This run uses the ASAP7 PDK with modified .lib files. The gates' delay, capacitance and power values were changed, so the results differ from those of the original ASAP7. The other PDK files (.lef, .gds, wire RC) are unchanged.

[config.mk]
export PLATFORM = asap7
export DESIGN_NAME = vga_sync_gen
export DESIGN_NICKNAME = d
export VERILOG_FILES = /design/src/rtl/vga_sync_gen.sv
export SDC_FILE = /design/constraint.sdc
export NUM_CORES = 1
export LEC_CHECK = 0
export ABC_AREA = 0
export BC_NLDM_LIB_FILES = /design/modified/asap7sc7p5t_AO_RVT_FF_nldm_211120.lib /design/modified/asap7sc7p5t_INVBUF_RVT_FF_nldm_220122.lib /design/modified/asap7sc7p5t_OA_RVT_FF_nldm_211120.lib /design/modified/asap7sc7p5t_SIMPLE_RVT_FF_nldm_211120.lib /design/modified/asap7sc7p5t_SEQ_RVT_FF_nldm_220123.lib
export BUFFER_PORTS_ARGS = -buffer_cell BUFx2_ASAP7_75t_R
export CELL_PAD_IN_SITES_DETAIL_PLACEMENT = 0
export CELL_PAD_IN_SITES_GLOBAL_PLACEMENT = 1
export CORE_UTILIZATION = 27
export CORNER = BC
export DETAILED_ROUTE_END_ITERATION = 8
export GPL_TIMING_DRIVEN = 0
export PLACE_DENSITY = 0.59
export SLEW_MARGIN = 20
export SYNTH_ARGS = -nofsm -noshare
export SYNTH_HDL_FRONTEND = slang
export SYNTH_SLANG_ARGS = --single-unit
[constraint.sdc]
# times in ps, capacitances in fF
create_clock -name CLOCK_25 -period 270 [get_ports CLOCK_25]
set_input_delay 54 -clock CLOCK_25 [delete_from_list [all_inputs] [get_ports CLOCK_25]]
set_output_delay 54 -clock CLOCK_25 [all_outputs]
set_load 1 [all_outputs]
[src/rtl/vga_sync_gen.sv]
// rtl/vga_sync_gen.sv - 640x480@60 VGA raster timing: sync pulses, 1-based pixel coordinates, frame tick
// Outputs are registered from the next-state counters so every output lines up with the counter edge.
module vga_sync_gen #(
  parameter int H_ACTIVE = 640,
  parameter int H_FP     = 16,
  parameter int H_SYNC   = 96,
  parameter int H_BP     = 48,
  parameter int V_ACTIVE = 480,
  parameter int V_FP     = 10,
  parameter int V_SYNC   = 2,
  parameter int V_BP     = 33,
  parameter int COORD_W  = 12
) (
  input  logic               CLOCK_25,
  input  logic               RESET,
  output logic [COORD_W-1:0] x,
  output logic [COORD_W-1:0] y,
  output logic               active,
  output logic               hsync,
  output logic               vsync,
  output logic               frame_tick
);

  localparam int H_TOTAL = H_ACTIVE + H_FP + H_SYNC + H_BP;
  localparam int V_TOTAL = V_ACTIVE + V_FP + V_SYNC + V_BP;

  localparam logic [COORD_W-1:0] C_ONE      = COORD_W'(1);
  localparam logic [COORD_W-1:0] C_H_LAST   = COORD_W'(H_TOTAL - 1);
  localparam logic [COORD_W-1:0] C_V_LAST   = COORD_W'(V_TOTAL - 1);
  localparam logic [COORD_W-1:0] C_H_ACT    = COORD_W'(H_ACTIVE);
  localparam logic [COORD_W-1:0] C_V_ACT    = COORD_W'(V_ACTIVE);
  localparam logic [COORD_W-1:0] C_HS_START = COORD_W'(H_ACTIVE + H_FP);
  localparam logic [COORD_W-1:0] C_HS_END   = COORD_W'(H_ACTIVE + H_FP + H_SYNC);
  localparam logic [COORD_W-1:0] C_VS_START = COORD_W'(V_ACTIVE + V_FP);
  localparam logic [COORD_W-1:0] C_VS_END   = COORD_W'(V_ACTIVE + V_FP + V_SYNC);

  if (H_TOTAL >= (1 << COORD_W)) begin : g_h_total_too_wide
    $error("vga_sync_gen: H_TOTAL does not fit in COORD_W bits");
  end
  if (V_TOTAL >= (1 << COORD_W)) begin : g_v_total_too_wide
    $error("vga_sync_gen: V_TOTAL does not fit in COORD_W bits");
  end

  logic [COORD_W-1:0] r_h_cnt;
  logic [COORD_W-1:0] r_v_cnt;
  logic [COORD_W-1:0] r_x;
  logic [COORD_W-1:0] r_y;
  logic               r_active;
  logic               r_hsync;
  logic               r_vsync;
  logic               r_frame_tick;

  logic [COORD_W-1:0] w_h_nxt;
  logic [COORD_W-1:0] w_v_nxt;
  logic               w_active;
  logic [COORD_W-1:0] w_x;
  logic [COORD_W-1:0] w_y;
  logic               w_hsync;
  logic               w_vsync;
  logic               w_frame_tick;

  always_comb begin
    w_h_nxt = r_h_cnt + C_ONE;
    w_v_nxt = r_v_cnt;
    if (r_h_cnt == C_H_LAST) begin
      w_h_nxt = '0;
      w_v_nxt = (r_v_cnt == C_V_LAST) ? '0 : r_v_cnt + C_ONE;
    end

    // Decode from the next counter values so the registered outputs describe the same position as the counters
    w_active     = (w_h_nxt < C_H_ACT) && (w_v_nxt < C_V_ACT);
    w_x          = w_active ? w_h_nxt + C_ONE : '0;
    w_y          = w_active ? w_v_nxt + C_ONE : '0;
    w_hsync      = !((w_h_nxt >= C_HS_START) && (w_h_nxt < C_HS_END));
    w_vsync      = !((w_v_nxt >= C_VS_START) && (w_v_nxt < C_VS_END));
    w_frame_tick = (w_h_nxt == '0) && (w_v_nxt == C_V_ACT);
  end

  always_ff @(posedge CLOCK_25) begin
    if (RESET) begin
      r_h_cnt      <= '0;
      r_v_cnt      <= '0;
      r_x          <= C_ONE;
      r_y          <= C_ONE;
      r_active     <= 1'b1;
      r_hsync      <= 1'b1;
      r_vsync      <= 1'b1;
      r_frame_tick <= 1'b0;
    end else begin
      r_h_cnt      <= w_h_nxt;
      r_v_cnt      <= w_v_nxt;
      r_x          <= w_x;
      r_y          <= w_y;
      r_active     <= w_active;
      r_hsync      <= w_hsync;
      r_vsync      <= w_vsync;
      r_frame_tick <= w_frame_tick;
    end
  end

  assign x          = r_x;
  assign y          = r_y;
  assign active     = r_active;
  assign hsync      = r_hsync;
  assign vsync      = r_vsync;
  assign frame_tick = r_frame_tick;

endmodule
[asap7_excerpts/config.mk]
# Excerpt of asap7/config.mk
# A value set with ?= is a default, which the design's own settings replace.
export DONT_USE_CELLS          = *x1p*_ASAP7* *xp*_ASAP7*
export DONT_USE_CELLS          += SDF* ICG*
export PLACE_DENSITY ?= 0.60
export MIN_ROUTING_LAYER       ?= M2
export MIN_CLK_ROUTING_LAYER   ?= M4
export MAX_ROUTING_LAYER       ?= M7
[asap7_excerpts/tech.lef]
# Excerpt of asap7/lef/asap7_tech_1x_201209.lef
LAYER M2
  TYPE ROUTING ;
  DIRECTION HORIZONTAL ;
  WIDTH 0.018 ;
  PITCH 0.045 0.036 ;
END M2
LAYER M3
  TYPE ROUTING ;
  DIRECTION VERTICAL ;
  PITCH 0.036 ;
  WIDTH 0.018 ;
END M3
LAYER M4
  TYPE ROUTING ;
  DIRECTION HORIZONTAL ;
  PITCH 0.048 ;
  WIDTH 0.024 ;
END M4
LAYER M5
  TYPE ROUTING ;
  DIRECTION VERTICAL ;
  PITCH 0.048 ;
  WIDTH 0.024 ;
END M5
LAYER M6
  TYPE ROUTING ;
  DIRECTION HORIZONTAL ;
  PITCH 0.064 ;
  WIDTH 0.032 ;
END M6
LAYER M7
  TYPE ROUTING ;
  DIRECTION VERTICAL ;
  PITCH 0.064 ;
  WIDTH 0.032 ;
  TYPE ROUTING ;
  DIRECTION VERTICAL ;
END M7
# Excerpt of asap7/lef/asap7sc7p5t_28_R_1x_220121a.lef
SITE asap7sc7p5t
  CLASS CORE ;
  SIZE 0.054 BY 0.270 ;
END asap7sc7p5t
[asap7_excerpts/setRC.tcl]
# Excerpt of asap7/setRC.tcl
# Resistance in kohm and capacitance in fF, per um of wire. Final timing uses extracted values instead.
set_layer_rc -layer M2 -resistance 4.62311E-02 -capacitance 1.84542E-01
set_layer_rc -layer M3 -resistance 3.63251E-02 -capacitance 1.53955E-01
set_layer_rc -layer M4 -resistance 2.03083E-02 -capacitance 1.89434E-01
set_layer_rc -layer M5 -resistance 1.93005E-02 -capacitance 1.71593E-01
set_layer_rc -layer M6 -resistance 1.18619E-02 -capacitance 1.76146E-01
set_layer_rc -layer M7 -resistance 1.25311E-02 -capacitance 1.47030E-01
set_wire_rc -signal -resistance 3.23151E-02 -capacitance 1.73323E-01
set_wire_rc -clock -resistance 5.13971E-02 -capacitance 1.44549E-01
[asap7_excerpts/modified/cells.lib]
/* modified .lib (not the original values) */
/* Excerpt of the modified library that the flow read. Cells: for some kinds of gate, the type with
   the most instances after synthesis of the first run. Some cells of the worst setup path after
   synthesis of the first run are included. Delay tables are given for some arcs of that path, cut
   to the rows and columns near its slews and loads. Where several tables fit an arc's edges, the
   slowest sets its delay; tables that set no delay on this path are left out. The other tables are
   samples, cut to their first index points. All files have the units and conditions of the first.
   Everything else is left out. */
/* /design/modified/asap7sc7p5t_AO_RVT_FF_nldm_211120.lib (modified) */
library (asap7sc7p5t_AO_RVT_FF_nldm_211120) {
  delay_model : table_lookup;
  capacitive_load_unit (1,ff);
  leakage_power_unit : "1pW";
  time_unit : "1ps";
  voltage_unit : "1V";
  nom_voltage : 0.77;
  lu_table_template (delay_template_7x7_x1) {
    variable_1 : input_net_transition;
    variable_2 : total_output_net_capacitance;
  }
  cell (AO21x1_ASAP7_75t_R) {
    area : 0.08748;
    leakage_power () {
      value : 121.382;
    }
    pin (Y) {
      direction : output;
      function : "(A1 * A2) + (B)";
      max_capacitance : 46.08;
    }
    pin (A1) {
      direction : input;
      capacitance : 0.558007;
    }
    pin (A2) {
      direction : input;
      capacitance : 0.570756;
    }
    pin (B) {
      direction : input;
      capacitance : 0.571017;
    }
  }
  cell (AO21x2_ASAP7_75t_R) {
    area : 0.10206;
    pin (Y) {
      direction : output;
      function : "(A1 * A2) + (B)";
      max_capacitance : 92.16;
      timing () {
        related_pin : "A1";
        timing_sense : positive_unate;
        timing_type : combinational;
        cell_rise (delay_template_7x7_x1) {
          index_1 ("10, 20");
          index_2 ("2.88, 5.76, 11.52");
          values ( \
            "20.4661, 25.3002, 34.1109", \
            "22.3967, 27.2325, 36.0284" \
          );
        }
      }
    }
    pin (A1) {
      direction : input;
      capacitance : 0.557672;
    }
    pin (A2) {
      direction : input;
      capacitance : 0.572002;
    }
    pin (B) {
      direction : input;
      capacitance : 0.57223;
    }
  }
  cell (AO221x2_ASAP7_75t_R) {
    area : 0.16038;
    pin (Y) {
      direction : output;
      function : "(A1 * A2) + (B1 * B2) + (C)";
      max_capacitance : 92.16;
      timing () {
        related_pin : "A1";
        timing_sense : positive_unate;
        timing_type : combinational;
        when : "(A2 * !B1 * !B2 * !C)";
        cell_rise (delay_template_7x7_x1) {
          index_1 ("10, 20");
          index_2 ("1.44, 2.88");
          values ( \
            "27.9842, 31.2062", \
            "31.217, 34.4568" \
          );
        }
      }
    }
    pin (A1) {
      direction : input;
      capacitance : 0.47155;
    }
    pin (A2) {
      direction : input;
      capacitance : 0.440486;
    }
    pin (B1) {
      direction : input;
      capacitance : 0.513566;
    }
    pin (B2) {
      direction : input;
      capacitance : 0.483418;
    }
    pin (C) {
      direction : input;
      capacitance : 0.480598;
    }
  }
}
/* /design/modified/asap7sc7p5t_INVBUF_RVT_FF_nldm_220122.lib (modified) */
library (asap7sc7p5t_INVBUF_RVT_FF_nldm_211120) {
  lu_table_template (delay_template_7x7_x1) {
    variable_1 : input_net_transition;
    variable_2 : total_output_net_capacitance;
  }
  cell (BUFx2_ASAP7_75t_R) {
    area : 0.0729;
    leakage_power () {
      value : 192.223;
    }
    pin (Y) {
      direction : output;
      function : "A";
      max_capacitance : 92.16;
    }
    pin (A) {
      direction : input;
      capacitance : 0.68668;
    }
  }
  cell (BUFx6f_ASAP7_75t_R) {
    area : 0.1458;
    pin (Y) {
      direction : output;
      function : "A";
      max_capacitance : 184.32;
      timing () {
        related_pin : "A";
        timing_sense : positive_unate;
        timing_type : combinational;
        cell_rise (delay_template_7x7_x1) {
          index_1 ("10, 20");
          index_2 ("5.76, 11.52");
          values ( \
            "9.8228, 11.803", \
            "11.5601, 13.5488" \
          );
        }
      }
    }
    pin (A) {
      direction : input;
      capacitance : 1.58646;
    }
  }
  cell (INVx1_ASAP7_75t_R) {
    area : 0.04374;
    leakage_power () {
      value : 37.5086;
    }
    pin (Y) {
      direction : output;
      function : "!A";
      max_capacitance : 46.08;
      timing () {
        related_pin : "A";
        timing_sense : negative_unate;
        timing_type : combinational;
        cell_rise (delay_template_7x7_x1) {
          index_1 ("5, 10, 20");
          index_2 ("0.72, 1.44");
          values ( \
            "4.63325, 6.39499", \
            "5.95176, 7.89517", \
            "7.81771, 10.3991" \
          );
        }
      }
    }
    pin (A) {
      direction : input;
      capacitance : 0.711065;
    }
  }
}
/* /design/modified/asap7sc7p5t_OA_RVT_FF_nldm_211120.lib (modified) */
library (asap7sc7p5t_OA_RVT_FF_nldm_211120) {
  lu_table_template (delay_template_7x7_x1) {
    variable_1 : input_net_transition;
    variable_2 : total_output_net_capacitance;
  }
  cell (OAI21x1_ASAP7_75t_R) {
    area : 0.11664;
    leakage_power () {
      value : 106.227;
    }
    pin (Y) {
      direction : output;
      function : "(!A1 * !A2) + (!B)";
      max_capacitance : 46.08;
      timing () {
        related_pin : "A1";
        timing_sense : negative_unate;
        timing_type : combinational;
        cell_rise (delay_template_7x7_x1) {
          index_1 ("5, 10, 20");
          index_2 ("0.72, 1.44, 2.88");
          values ( \
            "5.03191, 6.29643, 8.74302", \
            "6.02548, 7.27016, 9.72424", \
            "7.68365, 9.22317, 11.852" \
          );
        }
      }
    }
    pin (A1) {
      direction : input;
      capacitance : 1.07811;
    }
    pin (A2) {
      direction : input;
      capacitance : 0.93866;
    }
    pin (B) {
      direction : input;
      capacitance : 1.19963;
    }
  }
}
/* /design/modified/asap7sc7p5t_SIMPLE_RVT_FF_nldm_211120.lib (modified) */
library (asap7sc7p5t_SIMPLE_RVT_FF_nldm_250407) {
  lu_table_template (delay_template_7x7) {
    variable_1 : input_net_transition;
    variable_2 : total_output_net_capacitance;
  }
  power_lut_template (power_template_7x7) {
    variable_1 : input_transition_time;
    variable_2 : total_output_net_capacitance;
  }
  cell (AND2x2_ASAP7_75t_R) {
    area : 0.08748;
    pin (Y) {
      direction : output;
      function : "(A * B)";
      max_capacitance : 92.16;
      timing () {
        related_pin : "A";
        timing_sense : positive_unate;
        timing_type : combinational;
        cell_rise (delay_template_7x7) {
          index_1 ("20, 40");
          index_2 ("1.44, 2.88, 5.76");
          values ( \
            "17.2108, 19.7066, 24.0005", \
            "19.6972, 22.2424, 26.6125" \
          );
        }
      }
    }
    pin (A) {
      direction : input;
      capacitance : 0.599459;
    }
    pin (B) {
      direction : input;
      capacitance : 0.611632;
    }
  }
  cell (AND3x1_ASAP7_75t_R) {
    area : 0.08748;
    cell_leakage_power : 148.954;
    leakage_power () {
      value : 148.954;
    }
    pin (Y) {
      direction : output;
      function : "(A * B * C)";
      max_capacitance : 46.08;
      internal_power () {
        related_pin : "C";
        rise_power (power_template_7x7) {
          index_1 ("5, 10");
          index_2 ("0.72, 1.44, 2.88");
          values ( \
            "0.398338, 0.409155, 0.422209", \
            "0.386592, 0.397293, 0.410387" \
          );
        }
      }
    }
    pin (A) {
      direction : input;
      capacitance : 0.692521;
    }
    pin (B) {
      direction : input;
      capacitance : 0.649194;
    }
    pin (C) {
      direction : input;
      capacitance : 0.684142;
    }
  }
  cell (AND4x2_ASAP7_75t_R) {
    area : 0.11664;
    pin (Y) {
      direction : output;
      function : "(A * B * C * D)";
      max_capacitance : 92.16;
      timing () {
        related_pin : "B";
        timing_sense : positive_unate;
        timing_type : combinational;
        cell_rise (delay_template_7x7) {
          index_1 ("5, 10, 20");
          index_2 ("1.44, 2.88");
          values ( \
            "24.836, 28.0698", \
            "25.7681, 29.0076", \
            "27.7601, 30.9935" \
          );
        }
      }
    }
    pin (A) {
      direction : input;
      capacitance : 0.696259;
    }
    pin (B) {
      direction : input;
      capacitance : 0.650461;
    }
    pin (C) {
      direction : input;
      capacitance : 0.648049;
    }
    pin (D) {
      direction : input;
      capacitance : 0.666844;
    }
  }
  cell (NAND2x1_ASAP7_75t_R) {
    area : 0.08748;
    cell_leakage_power : 146.776;
    leakage_power () {
      value : 146.776;
    }
    pin (Y) {
      direction : output;
      function : "(!A) + (!B)";
      max_capacitance : 46.08;
      timing () {
        related_pin : "A";
        timing_sense : negative_unate;
        timing_type : combinational;
        cell_rise (delay_template_7x7) {
          index_1 ("5, 10, 20");
          index_2 ("0.72, 1.44");
          values ( \
            "5.9713, 7.51304", \
            "7.23336, 8.78431", \
            "9.46661, 11.312" \
          );
        }
      }
      internal_power () {
        related_pin : "B";
        rise_power (power_template_7x7) {
          index_1 ("5, 10");
          index_2 ("0.72, 1.44");
          values ( \
            "0.277121, 0.302983", \
            "0.252751, 0.275189" \
          );
        }
      }
    }
    pin (A) {
      direction : input;
      capacitance : 1.1653;
    }
    pin (B) {
      direction : input;
      capacitance : 1.16699;
    }
  }
  cell (NOR2x1_ASAP7_75t_R) {
    area : 0.08748;
    cell_leakage_power : 81.195;
    leakage_power () {
      value : 81.195;
    }
    pin (Y) {
      direction : output;
      function : "(!A * !B)";
      max_capacitance : 46.08;
      timing () {
        related_pin : "A";
        timing_sense : negative_unate;
        timing_type : combinational;
        cell_rise (delay_template_7x7) {
          index_1 ("5, 10");
          index_2 ("0.72, 1.44");
          values ( \
            "6.0407, 7.72253", \
            "7.12574, 8.86125" \
          );
        }
      }
    }
    pin (A) {
      direction : input;
      capacitance : 0.969602;
    }
    pin (B) {
      direction : input;
      capacitance : 0.982729;
    }
  }
  cell (OR3x1_ASAP7_75t_R) {
    area : 0.08748;
    cell_leakage_power : 130.324;
    leakage_power () {
      value : 130.324;
    }
    pin (Y) {
      direction : output;
      function : "(A) + (B) + (C)";
      max_capacitance : 46.08;
      timing () {
        related_pin : "A";
        timing_sense : positive_unate;
        timing_type : combinational;
        cell_rise (delay_template_7x7) {
          index_1 ("5, 10");
          index_2 ("0.72, 1.44");
          values ( \
            "7.48915, 9.04958", \
            "8.54415, 10.1066" \
          );
        }
      }
    }
    pin (A) {
      direction : input;
      capacitance : 0.62101;
    }
    pin (B) {
      direction : input;
      capacitance : 0.582528;
    }
    pin (C) {
      direction : input;
      capacitance : 0.613955;
    }
  }
  cell (TIELOx1_ASAP7_75t_R) {
    area : 0.04374;
    cell_leakage_power : 1.80223;
    leakage_power () {
      value : 1.80223;
    }
    pin (L) {
      direction : output;
      function : "0";
    }
  }
  cell (XOR2x2_ASAP7_75t_R) {
    area : 0.16038;
    cell_leakage_power : 375.374;
    leakage_power () {
      value : 375.374;
    }
    pin (Y) {
      direction : output;
      function : "(A * !B) + (!A * B)";
      max_capacitance : 92.16;
      timing () {
        related_pin : "A";
        timing_sense : non_unate;
        timing_type : combinational;
        cell_rise (delay_template_7x7) {
          index_1 ("5, 10");
          index_2 ("1.44, 2.88, 5.76");
          values ( \
            "23.7056, 26.3587, 30.875", \
            "25.2114, 27.8687, 32.3841" \
          );
        }
      }
    }
    pin (A) {
      direction : input;
      capacitance : 0.826536;
    }
    pin (B) {
      direction : input;
      capacitance : 0.897844;
    }
  }
}
/* /design/modified/asap7sc7p5t_SEQ_RVT_FF_nldm_220123.lib (modified) */
library (asap7sc7p5t_SEQ_RVT_FF_nldm_220123) {
  lu_table_template (delay_template_7x7) {
    variable_1 : input_net_transition;
    variable_2 : total_output_net_capacitance;
  }
  power_lut_template (passive_power_template_7x1) {
    variable_1 : input_transition_time;
  }
  cell (DFFHQNx1_ASAP7_75t_R) {
    area : 0.2916;
    leakage_power () {
      value : 192.893;
    }
    pin (QN) {
      direction : output;
      function : "IQN";
      max_capacitance : 46.08;
      timing () {
        related_pin : "CLK";
        timing_sense : non_unate;
        timing_type : rising_edge;
        cell_rise (delay_template_7x7) {
          index_1 ("5, 10");
          index_2 ("1.44, 2.88, 5.76");
          values ( \
            "29.2981, 33.601, 40.8031", \
            "30.5092, 34.817, 42.0353" \
          );
        }
      }
    }
    pin (CLK) {
      direction : input;
      capacitance : 0.589871;
      internal_power () {
        when : "(!D * !QN)";
        fall_power (passive_power_template_7x1) {
          index_1 ("5, 10");
          values ( \
            "0.693441, 0.687844" \
          );
        }
      }
    }
    pin (D) {
      direction : input;
      capacitance : 0.702125;
    }
    ff (IQN,IQNN) {
      clocked_on : "CLK";
      next_state : "!D";
    }
  }
}
(results with the modified .lib)
# The excerpt's cells in the synthesized netlist of the first run
synth_cells_by_type:
  columns: ["cell_type", "count", "total_area_um2"]
  rows:
  - ["DFFHQNx1", 52, 15.163]
  - ["INVx1", 41, 1.793]
  - ["NAND2x1", 25, 2.187]
  - ["AND3x1", 22, 1.925]
  - ["OR3x1", 18, 1.575]
  - ["NOR2x1", 15, 1.312]
  - ["BUFx2", 12, 0.875]
  - ["OAI21x1", 10, 1.166]
  - ["XOR2x2", 9, 1.443]
  - ["AND4x2", 9, 1.050]
  - ["AND2x2", 8, 0.700]
  - ["AO21x1", 5, 0.437]
  - ["BUFx6f", 3, 0.437]
  - ["AO221x2", 1, 0.160]
  - ["AO21x2", 1, 0.102]
  - ["TIELOx1", 1, 0.044]
  - ["other types (16)", 59, 7.480]
  - ["total", 291, 37.850]

# Worst setup path after synthesis of the first run, arc by arc
# Ideal clock, no wire load.
synth_launch:
  path_type: "reg-to-reg"
  launch_clock_arrival_ps: 0.0
synth_path_arcs:
  columns: ["cell_type", "arc", "edges", "input_transition_ps", "load_fF", "arc_delay_ps"]
  rows:
  - ["DFFHQNx1", "CLK->QN", "rise->rise", 0.0, 5.19, 38.1]
  - ["AND2x2", "A->Y", "rise->rise", 30.6, 1.09, 17.9]
  - ["AND5x2", "E->Y", "rise->rise", 7.8, 2.61, 31.1]
  - ["AO21x2", "A1->Y", "rise->rise", 15.8, 3.89, 23.3]
  - ["AO221x2", "A1->Y", "rise->rise", 17.4, 2.43, 32.6]
  - ["AND4x2", "B->Y", "rise->rise", 15.5, 2.41, 29.0]
  - ["BUFx6f", "A->Y", "rise->rise", 14.9, 6.24, 10.8]
  - ["AND4x2", "B->Y", "rise->rise", 6.6, 0.70, 23.5]
synth_path_end:
  t_arrival_ps: 206.4
  required_ps: 257.9
  path_slack_ps: 51.5

(results with the modified .lib)
==> key figures, run 1 <==
Status
  – Status: complete, no violations

Pwr
  – PD cells: approximately 11000 nW/µm²
  – Leak Pwr: a little under 50 nW
  – Max rail drop VDD: 3.11 mV

CTS
  – CTS tree: done
  – Htree depth: 2
  – CTS root buffer: BUFx4
  – CTS Buffer Depth: 2
  – Clock tree sinks: 52
  – Total CTS buffers: 5
  – Resize count post-CTS: 0
  – Clock-pin slew on the worst setup and hold paths: between 15 and 20 ps
  – Clock latency on the worst-skew pair: roughly 32 ps
  – Hold_buf cts: 0
  – Post-CTS Setup Inserts: 0

Routing
  – Antenna-violating nets left: 0
  – Wire length on M3: around 310 µm
  – DRC Markers: 0
  – DR iter-0 viols: 53
  – Wire length per cell: approximately 1.6 µm
  – Final WL: around 670 µm
  – Drt first pass iters: 3
  – M2 WL: roughly 300 µm
  – Via count: 2392
  – DR WL M4: 37 µm
  – Vias per inst: between 5 and 6

Cells and area
  – Nets@finish: between 300 and 400
  – Share of layout cells above drive strength 1: 34.6%
  – Final non-filler cell total: between 400 and 500
  – P&R area growth vs syn: 14.6%
  – Ant. Diodes: 0
  – Fin area: ~43 µm²

STA
  – Pins Over Slew Limit: 0
  – Slew headroom: between 80% and 90%
  – Setup Skew: roughly 3.1 ps
  – Worst Tran Pin Value: roughly 43 ps
  – TNS Setup: 0 ps
  – Setup repair after global routing missed its margin: false
  – Final hold violations: 0
  – Setup violations, final: 0
  – Fin crit period: between 200 and 250 ps
  – F_max: 4340 MHz
  – Worst setup margin: approximately 40 ps
  – Period utilisation layout: a little under nine tenths

Global routing
  – First-pass GRT wire length: 1110 µm
  – Largest net degree at the start of global routing: 17
  – Tot GR Track Use: 4.49%
  – Grt total ovfl: 0
  – Vias in the first global route: 2238

Synth
  – Seq cells post-synth: 52
  – Cell count after synthesis: approximately 290
  – Avg Inst Size Synth: about 0.13 µm²
  – Unique masters post-synth: 32
  – Synth warn: 1
  – Register area share after synthesis: about two fifths
  – Mapped Area: roughly 38 µm²

Place
  – Inst Count DP: just over 400
  – Worst slack, placed: approximately 38 ps
  – GP Congestion: roughly 0.54
  – Hpwl dp: between 500 and 600 µm
  – Post-DP Area: roughly 43 µm²
  – Port Buffers: 29

Worst setup path
  – Crit path arrival time: between 200 and 300 ps
  – Reg2Reg Setup Slack: 40 ps
  – Crit Path Max Fanout: 10
  – WS Path Type: reg2reg
  – Critical Path Start Type: flip-flop
  – Worst EP required: 295 ps
  – CP endpoint kind: flip-flop

Floorplanning
  – Core area: between 100 and 150 µm²
  – Effective utilization at floorplan: between 20% and 30%
  – Die Ht: 13.8 µm
  – Chip width: roughly 14 µm
  – Die area: around 190 µm²
  – IO Pins: 30
  – # rows: 43

Job
  – Max cap viols: 0

Hold path
  – Worst Hold Class: in2reg
per-stage QoR:
| step | power (mW) | hold slack, ps | utilization, % |
|---|---|---|---|
| 3_5_place_dp | 0.319 | 37.2 | 31.2 |
| 6_report | 0.477 | 33.5 | 31.7 |
| 2_1_floorplan | 0.311 | 35.0 | - |
| 5_1_grt | 0.490 | 34.0 | 31.7 |
| 4_1_cts | 0.482 | 34.0 | 31.7 |
| 3_3_place_gp | 0.318 | 36.7 | 31.2 |
per-layer routing:
metal  track usage (%)  part of all wire (%)
M2                10.3                    45
M3                8.68                    47
M4                1.34                   5.5
M5                1.59                   2.7
M6                   0                     0
M7                   0                     0
worst max-delay path, cell delays in order, from the launching register on:
cell and delay (ps):
DFFHQNx1 45, AND2x2 19, AND5x2 31, AO21x2 25, AO221x2 35, AND4x2 30
BUFx6f 11, AND4x2 24
flip-flops by register name (all words and copies together) (netlist names):
name,cells
active,1
frame_tick,1
hsync,1
r_h_cnt,12
r_v_cnt,12
vsync,1
x,12
y,12
kinds of logic (layout without fill, tap and decap cells):
kind of cell / Yosys count / after routing / synth area share [%]
buf+inv: 58 / 95 / 8.67
xor+xnor: 17 / 17 / 7.20
other cells: 1 / 5 / 0.116
simple gates: 134 / 134 / 35.2
flops: 52 / 52 / 40.1
compound gates: 29 / 29 / 8.78
cell usage in the layout, fill, tap and decap left out:
| cell type | count |
|---|---|
| DFFHQNx1 | 52 |
| INVx1 | 41 |
| BUFx2 | 41 |
| NAND2x1 | 25 |
| AND3x1 | 22 |
| OR3x1 | 18 |
| NOR2x1 | 15 |
| OR2x2 | 10 |
| OAI21x1 | 10 |
| XOR2x2 | 9 |
| AND4x2 | 9 |
| OR5x1 | 8 |
| AND2x2 | 8 |
| XNOR2x2 | 8 |
| OA21x2 | 8 |
| OR4x1 | 8 |
| AO21x1 | 5 |
| BUFx4 | 5 |
| TIELOx1 | 5 |
| BUFx6f | 3 |
| NAND3x1 | 3 |
| INVx3 | 3 |
| BUFx3 | 2 |
| AND5x2 | 2 |
| OA211x2 | 2 |
| AND4x1 | 2 |
| AO211x2 | 1 |
| AO21x2 | 1 |
| AO221x2 | 1 |
| NOR3x1 | 1 |
| NAND3x2 | 1 |
| AOI211x1 | 1 |
| AND5x1 | 1 |
| OR3x2 | 1 |
cell usage after synthesis:
cell type | instances | area [µm²]
OR5x1 | 8 | 0.933
BUFx2 | 12 | 0.875
OR4x1 | 8 | 0.816
NAND3x1 | 3 | 0.481
NOR2x1 | 15 | 1.31
AND5x2 | 2 | 0.583
AO211x2 | 1 | 0.233
INVx1 | 41 | 1.79
TIELOx1 | 1 | 0.0437
AND2x2 | 8 | 0.700
NOR3x1 | 1 | 0.160
OA211x2 | 2 | 0.233
AND3x1 | 22 | 1.92
AO21x2 | 1 | 0.102
AND4x1 | 2 | 0.204
XNOR2x2 | 8 | 1.28
BUFx6f | 3 | 0.437
AO21x1 | 5 | 0.437
XOR2x2 | 9 | 1.44
NAND3x2 | 1 | 0.292
OR2x2 | 10 | 0.875
OAI21x1 | 10 | 1.17
OR3x2 | 1 | 0.102
OR3x1 | 18 | 1.57
BUFx3 | 2 | 0.175
AOI211x1 | 1 | 0.175
AND5x1 | 1 | 0.117
NAND2x1 | 25 | 2.19
OA21x2 | 8 | 0.816
DFFHQNx1 | 52 | 15.2
AO221x2 | 1 | 0.160
AND4x2 | 9 | 1.05
where the power goes:
group	total, mW	internal [mW]	switching, mW
logic	0.0268	0.0145	0.0123
registers	0.282	0.279	0.00278
clock network	0.169	0.0607	0.108
total	0.477	0.354	0.123
cell type report:
type                            count  area, µm²
Buffer                             17       1.49
Clock buffer                        5      0.510
Clock inverter                      3      0.219
Fill cell                         648       93.3
Inverter                           41       1.79
Multi-Input combinational cell    180       19.4
Sequential cell                    52       15.2
Tap cell                           86       2.51
Tie cell                            5      0.219
Timing Repair Buffer               29       2.11
path summary, 6_finish.rpt:
path,cells after the start,to,start
setup / recovery,7,x[4],r_v_cnt[6]
hold / removal,2,r_v_cnt[11],RESET
setup reg to reg,7,x[4],r_v_cnt[6]
hold reg to reg,1,r_v_cnt[11],r_v_cnt[11]
Power figures use the tool's default switching activity.
==> run 2, diff against run 1 <==
--- a/config.mk
+++ b/config.mk
@@ -14,7 +14,7 @@
 export CORNER = BC
 export DETAILED_ROUTE_END_ITERATION = 8
 export GPL_TIMING_DRIVEN = 0
-export PLACE_DENSITY = 0.59
+export PLACE_DENSITY = 0.6
 export SLEW_MARGIN = 20
 export SYNTH_ARGS = -nofsm -noshare
 export SYNTH_HDL_FRONTEND = slang
==> constraint.sdc (replaced) <==
# times in ps, capacitances in fF
create_clock -name CLOCK_25 -period 210 [get_ports CLOCK_25]
set_input_delay 42 -clock CLOCK_25 [delete_from_list [all_inputs] [get_ports CLOCK_25]]
set_output_delay 42 -clock CLOCK_25 [all_outputs]
set_load 1 [all_outputs]
(results with the modified .lib)
==> run 2 against run 1 <==
The flow now finishes with violations (negative setup slack). Cell count up 4.5%. Clock-buffer cell count up 2. Power up 47%. Fmax up 9.5%. Non-clock buffer count up 19. Worst setup slack worse by 40 ps. Register-to-register slack worse by 40 ps. Wire length up 4.2%. Largest cell class unchanged. Highest routed layer unchanged.
==> key figures, run 2 (synthesis results as in run 1) <==
Status
  – Status: finished with violations
  – Failing checks: negative setup slack

Place
  – Post-DP Area: 42.7 µm² (+0.10%)
  – Port Buffers: 29 (unchanged)
  – GP Congestion: 0.543 (-0.20%)
  – Inst Count DP: 410 (unchanged)
  – Hpwl dp: 528 µm (+2.1%)

Routing
  – Drt first pass iters: 4 (+1)
  – Via count: 2471 (+3.3%)
  – Wire length per cell: 1.60 µm (-0.35%)
  – Final WL: 698 µm (+4.2%)
  – DR iter-0 viols: 37 (-30%)
  – DRC Markers: 0 (unchanged)
  – Antenna-violating nets left: 0 (unchanged)
  – Vias per inst: 5.65 (-1.2%)

Worst setup path
  – Crit path arrival time: 235 ps (-20 ps)
  – Crit Path Max Fanout: 10 (unchanged)
  – CP endpoint kind: flip-flop
  – CP max-delay cell: DFFHQNx1
  – WS Path Type: reg2reg
  – Worst EP required: 235 ps (-60 ps)
  – Critical Path Start Type: flip-flop
  – Crit-path leading delay family: simple AND/OR/NAND/NOR gates
  – CP bufs+invs: 2 (+1)
  – Worst path cell trace: BUFx6f -> AND2x4 -> AND5x2 -> AO21x2 -> AO221x2 -> AND4x2 -> BUFx6f -> AND4x2
  – Max incr delay on CP: 32 ps (-13 ps)

Cells and area
  – Nets@finish: 352 (+5.7%)
  – Final non-filler cell total: 437 (+4.5%)
  – Ant. Diodes: 0 (unchanged)
  – P&R area growth vs syn: 21.9%
  – Share of layout cells above drive strength 1: 41.6% (+7.0 points)
  – Fin area: 46.1 µm² (+6.4%)
  – Final Util: 33.8% (+2.0 points)
  – Most frequent cells in the layout: DFFHQNx1, INVx1, BUFx2
  – Commonest non-fill, non-tap cell in the layout: DFFHQNx1

STA
  – Period utilisation layout: 100% (+15 points)
  – Worst Tran Pin Value: 42.7 ps (-0.410 ps)
  – Setup Skew: 2.94 ps (-0.161 ps)
  – Fin crit period: 211 ps (-19.9 ps)
  – Worst setup margin: -0.506 ps (-40.1 ps)
  – Final hold violations: 0 (unchanged)
  – Setup violations, final: 1 (+1)
  – F_max: 4750 MHz (+9.5%)
  – Setup repair after global routing missed its margin: true
  – TNS Setup: -0.506 ps (-0.506 ps)
  – Pins Over Slew Limit: 0 (unchanged)
  – Slew headroom: 86.6% (+0.13 points)

Floorplanning
  – Effective utilization at floorplan: 27.7% (unchanged)
  – Core area: 137 µm² (unchanged)
  – Die area: 192 µm² (unchanged)
  – # rows: 43 (unchanged)
  – Die Ht: 13.8 µm (unchanged)
  – Chip width: 13.8 µm (unchanged)
  – IO Pins: 30 (unchanged)

Job
  – Max cap viols: 0 (unchanged)

CTS
  – CTS tree: done
  – Htree depth: 2 (unchanged)
  – CTS root buffer: BUFx4
  – Clock-pin slew on the worst setup and hold paths: 17 ps (about the same)
  – Total CTS buffers: 5 (unchanged)
  – Hold_buf cts: 0 (unchanged)
  – Clock latency on the worst-skew pair: 32 ps (about the same)
  – CTS Buffer Depth: 2 (unchanged)
  – Clock tree sinks: 52 (unchanged)

Pwr
  – Max rail drop VDD: 5.23 mV (+68%)
  – PD cells: 15200 nW/µm² (+38%)
  – Leak Pwr: 57.6 nW (+19%)
  – Total power: 0.699 mW (+47%)

Global routing
  – Grt total ovfl: 0 (unchanged)
  – Vias in the first global route: 2282 (+2.0%)
  – Largest net degree at the start of global routing: 17 (unchanged)
  – First-pass GRT wire length: 1120 µm (+0.54%)
  – Tot GR Track Use: 4.48% (-0.0089 points)

Hold path
  – Worst Hold Class: in2reg
-- run 2: path summary, 6_finish.rpt --
kind                                   from  cells past startpoint  slack [ps]           to
worst max register to register   r_v_cnt[7]                      8        -0.5         x[3]
worst max-delay path             r_v_cnt[7]                      8        -0.5         x[3]
worst min-delay path                  RESET                      2          21  r_v_cnt[11]
worst min register to register  r_v_cnt[11]                      1          37  r_v_cnt[11]
-- run 2: area by class of cell --
cell class,instances,area [µm²]
buffer,17,1.53
clock buffer,7,1.06
clock inverter,1,0.0729
fill,657,90.5
inverter,41,1.79
multi-input combinational,180,19.9
sequential,52,15.3
tap,86,2.51
tie,5,0.219
timing repair buffer,48,3.78
-- run 2: power breakdown --
part	total, mW	internal (mW)	switching [mW]	leakage [nW]
clock	0.299	0.161	0.138	2.12
combinational	0.0397	0.0214	0.0183	44.4
sequential	0.361	0.359	0.00204	11.0
total	0.699	0.541	0.158	57.6
-- run 2: what timing repair did --
item	4_1_cts	5_1_grt
setup buffers	17	2
pin swaps	9	7
resized for setup	8	6
setup endpoints to repair	21	18
-- run 2: per-stage QoR --
stage	hold slack (ps)	worst slack [ps]
6_report	21.1	-0.506
5_1_grt	21.9	-5.10
4_1_cts	21.8	0.611
3_5_place_dp	36.7	-17.2
3_3_place_gp	36.7	-17.6
2_1_floorplan	35.0	-3.34
-- run 2: routing by layer --
metal  GRT usage, %  wire length (µm)  up-vias
M4             1.32                46       17
M5             1.51                18        0
M2             10.3               301     1289
M3             8.73               331       89
M6                0                 0        0
M1                -                 -     1076
M7                0                 0        -
==> run 3, diff against run 2 <==
--- a/config.mk
+++ b/config.mk
@@ -10,6 +10,7 @@
 export BUFFER_PORTS_ARGS = -buffer_cell BUFx2_ASAP7_75t_R
 export CELL_PAD_IN_SITES_DETAIL_PLACEMENT = 0
 export CELL_PAD_IN_SITES_GLOBAL_PLACEMENT = 1
+export CORE_ASPECT_RATIO = 0.7
 export CORE_UTILIZATION = 27
 export CORNER = BC
 export DETAILED_ROUTE_END_ITERATION = 8
(results with the modified .lib)
==> run 3 against run 2 <==
Fmax is essentially flat. Critical endpoint is now y[2]. Clock power shrank 11%. Highest routed layer unchanged. Wire length grew 5.6%. Core utilization shrank 0.46 points. Sequential cell count is the same. Worst hold slack gained 1.4 ps. The run still ends with negative setup slack unresolved.
==> key figures, run 3 (synthesis results as in run 1) <==
Status
  – Status: finished with violations
  – Failing checks: negative setup slack

STA
  – Worst Tran Pin Value: 41.3 ps (-1.47 ps)
  – Final hold violations: 0 (unchanged)
  – Setup violations, final: 3 (+2)
  – Fin crit period: 210 ps (-0.0456 ps)
  – Slew headroom: 87.1% (+0.46 points)
  – Setup repair after global routing missed its margin: true
  – Pins Over Slew Limit: 0 (unchanged)
  – F_max: 4750 MHz (about the same)
  – Period utilisation layout: 100% (about the same)
  – Worst setup margin: -0.461 ps (+0.0456 ps)
  – Setup Skew: 2.39 ps (-0.554 ps)

Routing
  – DR WL M4: 59 µm (+28%)
  – Via count: 2519 (+1.9%)
  – M2 WL: 382 µm (+27%)
  – Vias per inst: 5.93 (+4.8%)
  – Final WL: 737 µm (+5.6%)
  – Wire length on M3: 284 µm (-14%)
  – Wire length per cell: 1.73 µm (+8.6%)
  – DR iter-0 viols: 50 (+35%)
  – DRC Markers: 0 (unchanged)
  – Drt first pass iters: 4 (unchanged)
  – Antenna-violating nets left: 0 (unchanged)

Cells and area
  – P&R area growth vs syn: 20.5%
  – Fin area: 45.6 µm² (-1.1%)
  – Most frequent cells in the layout: DFFHQNx1, INVx1, BUFx2
  – Ant. Diodes: 0 (unchanged)
  – Share of layout cells above drive strength 1: 40.8% (-0.80 points)
  – Commonest non-fill, non-tap cell in the layout: DFFHQNx1
  – Nets@finish: 354 (+0.57%)

Floorplanning
  – Die area: 192 µm² (+0.41%)
  – Core area: 137 µm² (+0.23%)
  – IO Pins: 30 (unchanged)
  – Effective utilization at floorplan: 27.6% (-0.065 points)
  – Die Ht: 11.9 µm (-14%)
  – # rows: 36 (-16%)
  – Chip width: 16.2 µm (+17%)

Worst setup path
  – Reg2Reg Setup Slack: -0.5 ps (about the same)
  – Crit-path leading delay family: simple AND/OR/NAND/NOR gates
  – CP endpoint kind: flip-flop
  – Crit path arrival time: 235 ps (about the same)
  – Crit Path Max Fanout: 10 (unchanged)
  – Worst path cell trace: AND2x2 -> AND5x2 -> AO21x2 -> AO221x2 -> AND4x2 -> BUFx6f -> AND4x2
  – Critical Path Start Type: flip-flop
  – CP bufs+invs: 1 (-1)
  – Critical Path Most Common Cell: AND4x2
  – Max incr delay on CP: 37 ps (+4 ps)
  – CP max-delay cell: DFFHQNx1
  – WS Path Type: reg2reg
  – Worst EP required: 235 ps (about the same)

Hold path
  – Worst Hold Class: in2reg

Pwr
  – PD cells: 14600 nW/µm² (-3.9%)
  – Total power: 0.664 mW (-5.0%)
  – Power share of the combinational group: 5.9% (+0.2 points)
  – Max rail drop VDD: 3.91 mV (-25%)
  – Leak Pwr: 57.2 nW (-0.57%)
  – Share of power burned in registers: 54.2% (+2.6 points)
  – Sw Pwr: 0.168 mW (+6.0%)
  – Pint: 0.497 mW (-8.2%)
  – Clk pwr share: 39.8% (-2.9 points)
  – Switching Share: 25.2% (+2.6 points)

CTS
  – Hold_buf cts: 0 (unchanged)
  – CTS root buffer: BUFx4
  – CTS tree: done
  – Clock latency on the worst-skew pair: 32 ps (about the same)
  – Clock-pin slew on the worst setup and hold paths: 18 ps (about the same)
  – Clock tree sinks: 52 (unchanged)
  – Htree depth: 2 (unchanged)
  – CTS Buffer Depth: 2 (unchanged)
  – Total CTS buffers: 5 (unchanged)

Place
  – Port Buffers: 29 (unchanged)
  – Worst slack, placed: -15.8 ps (+1.40 ps)
  – Post-DP Area: 42.3 µm² (-0.96%)
  – Hpwl dp: 545 µm (+3.1%)
  – GP Congestion: 0.542 (-0.15%)

Global routing
  – Grt total ovfl: 0 (unchanged)
  – First-pass GRT wire length: 1160 µm (+3.9%)
  – Largest net degree at the start of global routing: 18 (+1)
  – Vias in the first global route: 2249 (-1.4%)
  – Tot GR Track Use: 4.81% (+0.33 points)

Job
  – Max cap viols: 0 (unchanged)
## run 3: worst paths after layout
kind	start	endpoint	depth (start not counted)
min	RESET	r_v_cnt[11]	2
max reg2reg	r_v_cnt[10]	y[2]	7
min reg2reg	r_v_cnt[11]	r_v_cnt[11]	1
max	r_v_cnt[10]	y[2]	7
## run 3: repair_timing
| item | CTS | global route |
|---|---|---|
| setup buffers | 13 | 9 |
| gates resized for setup | 8 | 0 |
| pin swaps | 6 | 1 |
| setup endpoints to repair | 21 | 17 |
## run 3: power groups by stage
| stage | Sequential, mW | Combinational (mW) | Clock [mW] |
|---|---|---|---|
| floorplan | 0.374 | 0.0255 | 0 |
| global placement | 0.375 | 0.0347 | 0 |
| detailed placement | 0.375 | 0.0348 | 0 |
| CTS | 0.361 | 0.0392 | 0.270 |
| global route | 0.360 | 0.0416 | 0.280 |
| finish | 0.360 | 0.0395 | 0.265 |
## run 3: metal layers
metal / vias up / part of all wire [%] / global-route usage, %
M4: 12 / 8.0 / 1.91
M5: 0 / 1.5 / 1.06
M7: - / 0 / 0
M2: 1318 / 52 / 13.2
M3: 109 / 39 / 7.44
M6: 0 / 0 / 0
M1: 1080 / - / -
## run 3: through the flow
step	hold WS [ps]	instances	setup TNS, ps	util (%)
after detailed placement	36.9	396	-263	30.9
after global placement	36.7	396	-254	30.9
after CTS	23.5	416	0	32.7
after floorplan	35.0	295	-24.0	-
final	22.5	425	-0.648	33.3
after global routing	23.3	425	-33.2	33.3
## run 3: final cells by class
class | instances | area (µm²)
buffer | 16 | 1.44
inverter | 41 | 1.79
timing repair buffer | 51 | 4.04
sequential | 52 | 15.2
clock inverter | 2 | 0.423
tap | 72 | 2.10
multi-input combinational | 180 | 19.6
fill | 675 | 91.4
clock buffer | 6 | 0.744
tie | 5 | 0.219
